**src/rtl/pipe_hazard_ctrl.sv**
```systemverilog
// Hazard detection and forwarding control for a classic five-stage pipeline.
// Shadows the EX/MEM/WB stages to decide load-use stalls and operand bypass selects.
module pipe_hazard_ctrl (
  input  logic        clk,
  input  logic        reset,
  input  logic        id_valid,
  input  logic [4:0]  id_rs,
  input  logic [4:0]  id_rt,
  input  logic        id_use_rs,
  input  logic        id_use_rt,
  input  logic [4:0]  id_dst,
  input  logic        id_regwrite,
  input  logic        id_mem2reg,
  input  logic        id_memwrite,
  input  logic        flush,
  output logic        stall,
  output logic        bubble,
  output logic [1:0]  fwd_a,
  output logic [1:0]  fwd_b,
  output logic        fwd_mem,
  output logic [15:0] stall_cnt
);

  typedef struct packed {
    logic       valid;
    logic [4:0] rs;
    logic [4:0] rt;
    logic [4:0] dst;
    logic       regwrite;
    logic       mem2reg;
    logic       memwrite;
  } stage_t;

  stage_t id_s, ex_q, mem_q, wb_q;
  logic   ex_load, hit_rs, hit_rt, store_data_only;
  logic   unused_wb;

  // Register 0 is hardwired, so it never counts as a produced value.
  function automatic logic writes(stage_t s, logic [4:0] r);
    return s.valid && s.regwrite && (s.dst == r) && (r != 5'd0);
  endfunction

  function automatic logic [1:0] fwd_sel(logic [4:0] r, stage_t ex, stage_t mem, stage_t wb);
    logic [1:0] sel;
    sel = 2'b00;
    if (ex.valid) begin
      if (writes(mem, r) && !mem.mem2reg)
        sel = 2'b10;
      else if (writes(wb, r))
        sel = 2'b01;
    end
    return sel;
  endfunction

  always_comb begin
    id_s          = '0;
    id_s.valid    = 1'b1;
    id_s.rs       = id_rs;
    id_s.rt       = id_rt;
    id_s.dst      = id_dst;
    id_s.regwrite = id_regwrite;
    id_s.mem2reg  = id_mem2reg;
    id_s.memwrite = id_memwrite;
  end

  // A store whose only dependency on the EX load is its data operand is
  // served later by the MEM-stage bypass, so it proceeds without stalling.
  always_comb begin
    ex_load         = ex_q.valid && ex_q.mem2reg && (ex_q.dst != 5'd0);
    hit_rs          = id_use_rs && (id_rs == ex_q.dst);
    hit_rt          = id_use_rt && (id_rt == ex_q.dst);
    store_data_only = id_memwrite && hit_rt && !hit_rs;
    stall           = !flush && id_valid && ex_load && (hit_rs || hit_rt) && !store_data_only;
    bubble          = stall || flush;
    fwd_a           = fwd_sel(ex_q.rs, ex_q, mem_q, wb_q);
    fwd_b           = fwd_sel(ex_q.rt, ex_q, mem_q, wb_q);
    fwd_mem         = mem_q.valid && mem_q.memwrite && (mem_q.rt != 5'd0) &&
                      wb_q.mem2reg && writes(wb_q, mem_q.rt);
  end

  always_ff @(posedge clk) begin
    if (reset) begin
      ex_q      <= '0;
      mem_q     <= '0;
      wb_q      <= '0;
      stall_cnt <= '0;
    end else begin
      wb_q  <= mem_q;
      mem_q <= ex_q;
      ex_q  <= (id_valid && !stall && !flush) ? id_s : '0;
      if (stall && (stall_cnt != 16'hFFFF))
        stall_cnt <= stall_cnt + 16'd1;
    end
  end

  assign unused_wb = ^{wb_q.rs, wb_q.rt, wb_q.memwrite};

endmodule
```
**config.mk**
```make
export PLATFORM = ihp-sg13g2
export DESIGN_NAME = pipe_hazard_ctrl
export DESIGN_NICKNAME = d
export VERILOG_FILES = /design/src/rtl/pipe_hazard_ctrl.sv
export SDC_FILE = /design/constraint.sdc
export NUM_CORES = 1
export LEC_CHECK = 0
export BUFFER_PORTS_ARGS = -buffer_cell sg13g2_buf_2
export CAP_MARGIN = 5
export CORE_MARGIN = 20
export CORE_UTILIZATION = 55
export CTS_CLUSTER_SIZE = 4
export DETAILED_ROUTE_END_ITERATION = 8
export GPL_TIMING_DRIVEN = 1
export PLACE_DENSITY = 0.79
export SLEW_MARGIN = 20
export SYNTH_ARGS = -nofsm -noshare
export SYNTH_HDL_FRONTEND = slang
export SYNTH_SLANG_ARGS = --single-unit
```
**constraint.sdc**
```tcl
create_clock -name clk -period 3.08 [get_ports clk]
set_input_delay 0.308 -clock clk [delete_from_list [all_inputs] [get_ports clk]]
set_output_delay 0.308 -clock clk [all_outputs]
set_load 0.02 [all_outputs]
```
==> run summary, run 1 <==
clk sinks: 57
Worst-Skew Late Latency: 0.33 ns
YS warnings: 1
WHS: 0.124 ns
crit path capture type: output port
post-DR wirelength/cell: 20.4 um
Power per Cell Area: 262 nW/um^2
n_diodes: 0
Die Wd: 137 um
final setup fails: 0
Core Area: 8750 um^2
cts repair resizes: 0
RSZ-0062 raised after global routing: no
initial core utilization: 59.0%
CP arrival: 1.59 ns
Clock Pin Slew Worst Setup and Hold Paths: 0.03 ns
routed vias/inst: 5.01
std cell rows: 24
Post-DP Area: 5990 um^2
Yosys top cell area share: 54.1%
setup_tns: 0 ns
failing checks: fanout limit
sw power: 0.249 mW
vias in the first global route: 2206
Max IR drop VDD: 2650 uV
area leader, netlist: dfrbpq_1
top post-synthesis cells by area: dfrbpq_1 (54%), nor2b_1 (6.0%), nor2_1 (5.6%), nor4_1 (5.1%), xnor2_1 (5.1%)
outcome: complete, but fails checks
Slew Limit Headroom: 85.2%
r2r worst-path depth: 7
htree depth: 4
drt total wl: 8640 um
die area: 18700 um^2
Crit. Startpoint: ex_q[5]$_SDFF_PP0_
Combinational Power Share: 3.5%
highest clock rate: 526 MHz
period utilisation layout: 61.7%
Hold Buf Count CTS: 0
MaxCap Viol Count: 0
power share of the sequential group: 60.6%
minimum clock period after layout: 1.90 ns
Metal3 WL: 3750 um
DRC: 0
DP Wirelength: 6850 um
register area share after synthesis: 54.1%
clk_skew: 0.00411 ns
Yosys reg bits: 57
Cells after Synth: 296
worst r2r src: ex_q[5]$_SDFF_PP0_
Post-DRT Antenna Nets: 0
Overflow after GRT: 0
leak pwr: 173 nW
overall die height: 137 um
Syn Std Cell Area: 5160 um^2
IO buf count: 46
Avg Cell Area, Syn: 17.4 um^2
crit path launch type: register
initial antenna violation count: 0
first-pass GRT wire length: 14000 um
share of cells above drive strength 1: 15.3%
Hold Path Class: in -> reg
GPL Wtd Cong: 0.536
GRT Overall Usage: 6.76%
Synth top cells by count: dfrbpq_1 (57), nor2_1 (40), nor2b_1 (34)
setup slack, reg-to-reg: 1.48 ns
Final #Nets: 443
Metal4 WL: 149 um
largest net degree at the start of global routing: 17
WL Metal2: 4740 um
critical path class: reg -> out
Tap Count: 0
Tightest Pin Transition: 0.371 ns
Clk pwr share: 35.9%
Clock Root Buffer: buf_4
Vias: 2126
pins over their slew limit: 0
max-fanout violation count: 1
sw frac: 14.7%
Max clock buf depth: 2
P&R area growth vs syn: 24.4%
P_int: 1.44 mW
CTS tree: done
Synth cell types: 27
count leader, synth: dfrbpq_1
io pins: 47
top_reg_cell synth: dfrbpq_1
critical-path maximum fanout: 7
DR iter-0 viols: 164
cts bufs inserted: 17
Pre-antenna DRT Iters: 4
Post-CTS Setup Bufs: 0
cell area after layout: 6420 um^2
final hold violation count: 0
reg2reg end: stall_cnt[13]$_SDFFE_PP0P_
crit path capture: bubble
Worst Path Required: 2.77 ns
[state kept, by name, indices dropped and copies added, names as in the netlist]
register and cells:
stall_cnt 16, mem_q 14, wb_q 8, ex_q 19
[power groups by stage]
| stage | Sequential [mW] | Clock (mW) | Combinational, mW |
|---|---|---|---|
| 2_1_floorplan | 1.03 | 0 | 0.0388 |
| 3_3_place_gp | 1.03 | 0 | 0.0557 |
| 3_5_place_dp | 1.03 | 0 | 0.0573 |
| 4_1_cts | 1.02 | 0.619 | 0.0577 |
| 5_1_grt | 1.02 | 0.650 | 0.0666 |
| 6_report | 1.02 | 0.606 | 0.0587 |
[placed cells by master, fill, tap and decap left out, types with 4 or more instances in the layout]
master,synthesis,final
buf_2,4,46
nor4_1,24,24
nand2_1,11,11
inv_1,28,35
buf_8,0,16
nand4_1,9,9
nor2_1,40,40
dfrbpq_1,57,57
nor2b_1,34,34
xnor2_1,18,18
mux2_1,13,13
and2_1,6,6
xor2_1,16,16
buf_1,7,13
nor3_1,4,4
nand3_1,6,6
tiehi,1,57
[metrics by stage]
step,util [%],cells,power [mW],setup slack [ns]
after global routing,73.4,424,1.74,1.02
after global placement,68.5,400,1.09,1.38
after CTS,73.4,424,1.70,1.15
after floorplan,-,352,1.07,1.53
final,73.4,424,1.69,1.18
after detailed placement,68.5,400,1.09,1.34
[layout make-up]
class                      count  area, um^2
clock buffer                  17         392
clock inverter                 7        38.1
fill                         434        2330
inverter                      28         152
multi-input combinational    199        2120
sequential                    57        2790
tie                           57         414
timing repair buffer          59         512
[worst max-delay path: stages, from the launching register on]
cell      delay (ns)
dfrbpq_1        0.21
xor2_1          0.12
nor4_1          0.19
a22oi_1         0.20
buf_1           0.19
nor2_1          0.14
or2_1           0.11
buf_2           0.11
[per-layer routing]
layer | vias up | share of wire, % | GRT usage (%)
Metal3 | 27 | 43 | 10.4
Metal1 | 1214 | - | -
Metal4 | 0 | 1.7 | 0.0492
Metal2 | 885 | 55 | 17.5
Metal5 | - | 0 | 0
[how the worst min path moves through the flow]
stage	startpoint	end	slack (ns)	depth (start not counted)
final	id_dst[4]	ex_q[7]$_SDFF_PP0_	0.12	3
after global routing	id_dst[1]	ex_q[4]$_SDFF_PP0_	0.11	3
after CTS	id_dst[4]	ex_q[7]$_SDFF_PP0_	0.11	3
after detailed placement	ex_q[2]$_SDFF_PP0_	mem_q[2]$_SDFF_PP0_	0.25	1
after global placement	ex_q[2]$_SDFF_PP0_	mem_q[2]$_SDFF_PP0_	0.25	1
after floorplan	ex_q[0]$_SDFF_PP0_	mem_q[0]$_SDFF_PP0_	0.25	1
[cells by family after synthesis]
family / synth area share (%)
AND/OR/NAND/NOR: 25.8
flip-flops: 54.1
buffers and inverters: 4.64
XOR/XNOR: 9.56
multiplexers: 4.57
AO/OA/AOI/OAI: 1.19
other: 0.141
Power figures use the tool's default switching activity.
==> run 2: changes to the inputs <==
Clock period 3.08 ns to 1.81 ns, I/O delays scaled along.
==> run 2 against run 1 <==
The run still ends with fanout limit unresolved. Non-clock buffer count is 15 higher. Setup slack worse by 1.0 ns. Power is 72% higher. Final area grew 3.4%. Hold slack worse by 0.11 ns. Sequential power grew 71%. Register-to-register slack got worse by 1.1 ns. Core utilization up 2.5 points. Critical endpoint unchanged.
==> run summary, run 2 (same netlist as run 1, synthesis figures left out) <==
MaxCap Viol Count: 0 (unchanged)
initial antenna violation count: 0 (unchanged)
worst r2r src: ex_q[7]$_SDFF_PP0_
HP Start: id_rs[2]
GPL Wtd Cong: 0.535 (-0.17%)
Post-DRT Antenna Nets: 0 (unchanged)
DP Wirelength: 6880 um (+0.44%)
htree depth: 4 (unchanged)
vias in the first global route: 2282 (+3.4%)
Max IR drop VDD: 3140 uV (+18%)
DRC: 0 (unchanged)
biggest registers after layout: ex_q (19), stall_cnt (16), mem_q (14)
Setup WS pre-CTS: 0.340 ns (-1.00 ns)
Worst-Skew Late Latency: 0.33 ns (about the same)
Max clock buf depth: 2 (unchanged)
std cell rows: 24 (unchanged)
Crit. Startpoint: ex_q[7]$_SDFF_PP0_
RSZ-0062 raised after global routing: no
ordered list of cells on the worst path: xor2_1 > nor4_1 > a22oi_1 > buf_4 > buf_1 > nor2_2 > or2_1 > buf_2
critical-path maximum fanout: 8 (+1)
initial core utilization: 59.0% (unchanged)
drt total wl: 8920 um (+3.3%)
largest delay contributor family on the critical path: simple AND/OR/NAND/NOR gates
Tightest Pin Transition: 0.348 ns (-0.0227 ns)
WP buf/inv: 3 (+1)
leak pwr: 167 nW (-3.5%)
Post-DP Area: 6030 um^2 (+0.67%)
post-DR wirelength/cell: 20.3 um (-0.27%)
CP max stage cell: dfrbpq_1
cell area after layout: 6640 um^2 (+3.4%)
minimum clock period after layout: 1.67 ns
period utilisation layout: 92.1%
largest net degree at the start of global routing: 17 (unchanged)
cts bufs inserted: 17 (unchanged)
crit path launch type: register
Slew Limit Headroom: 86.1% (+0.91 points)
DR iter-0 viols: 90 (-45%)
Clock Pin Slew Worst Setup and Hold Paths: 0.03 ns (about the same)
Power per Cell Area: 436 nW/um^2 (+66%)
final hold violation count: 0 (unchanged)
clk sinks: 57 (unchanged)
Tap Count: 0 (unchanged)
Hold Path Class: in -> reg
Die Wd: 137 um (unchanged)
share of cells above drive strength 1: 15.7% (+0.39 points)
failing checks: fanout limit
Setup WS post-layout: 0.143 ns (-1.04 ns)
Worst Path Required: 1.63 ns (-1.14 ns)
die area: 18700 um^2 (unchanged)
Final #Nets: 458 (+3.4%)
GRT Overall Usage: 6.84% (+0.074 points)
overall die height: 137 um (unchanged)
max-fanout violation count: 1 (unchanged)
io pins: 47 (unchanged)
pins over their slew limit: 0 (unchanged)
Largest Register: ex_q
routed vias/inst: 5.08 (+1.4%)
crit path capture type: output port
outcome: complete, but fails checks
critical path class: reg -> out
Worst path max stage delay: 0.22 ns (about the same)
Pre-antenna DRT Iters: 4 (unchanged)
clk_skew: 0.00227 ns (-0.00184 ns)
n_diodes: 0 (unchanged)
most frequent cells in the layout: dfrbpq_1 (57), tiehi (57), buf_2 (47)
setup_tns: 0 ns (unchanged)
Clock Root Buffer: buf_4
P&R area growth vs syn: 28.7%
fin util: 75.9% (+2.5 points)
first-pass GRT wire length: 14200 um (+1.4%)
CP arrival: 1.49 ns (-0.10 ns)
CTS tree: done
Overflow after GRT: 0 (unchanged)
Vias: 2231 (+4.9%)
IO buf count: 46 (unchanged)
max reg flops: 19 (unchanged)
final setup fails: 0 (unchanged)
highest clock rate: 600 MHz
Core Area: 8750 um^2 (unchanged)
-- run 2: final timing paths --
kind	to	slack (ns)	cells after the start
setup / recovery	bubble	0.14	8
hold / removal	ex_q[15]$_SDFF_PP0_	0.02	3
setup reg to reg	ex_q[10]$_SDFF_PP0_	0.36	8
hold reg to reg	mem_q[0]$_SDFF_PP0_	0.26	1
-- run 2: layer usage --
layer	global-route usage [%]	share of wire [%]	wire, um
Metal2	18.1	58	5180
Metal3	10.2	41	3630
Metal4	0	1.1	101
Metal5	0	0	0
-- run 2: worst reg2reg max path, delay by kind of cell, from the launching register on --
family	cells	stage delay [ns]
XOR/XNOR	1	0.12
AO/OA/AOI/OAI	2	0.39
buffers and inverters	3	0.39
flip-flops	1	0.22
AND/OR/NAND/NOR	2	0.22
-- run 2: stage by stage --
stage,hold slack (ns),power (mW),std cells
after CTS,0.000718,2.90,434
after detailed placement,0.248,1.85,403
after global placement,0.249,1.85,403
after global routing,0.00192,2.98,439
final,0.0162,2.89,439
after floorplan,0.246,1.82,352
-- run 2: power by group --
part           internal [mW]  switching (mW)
logic                 0.0567          0.0591
registers               1.73          0.0114
clock network          0.676           0.365
-- run 2: final cells by class --
class	instances	area [um^2]
clock buffers	17	392
clock inverters	7	38.1
repair buffers	74	728
fillers	394	2110
multi-input cells	199	2130
inverters	28	152
flip-flops and latches	57	2790
tie cells	57	414
-- run 2: what timing repair did --
action | in CTS | in global routing
endpoints found under the hold margin | 7 | 2
hold buffers | 7 | 2
resized for setup | 0 | 1
setup endpoints to repair | 0 | 2
setup buffers | 0 | 3
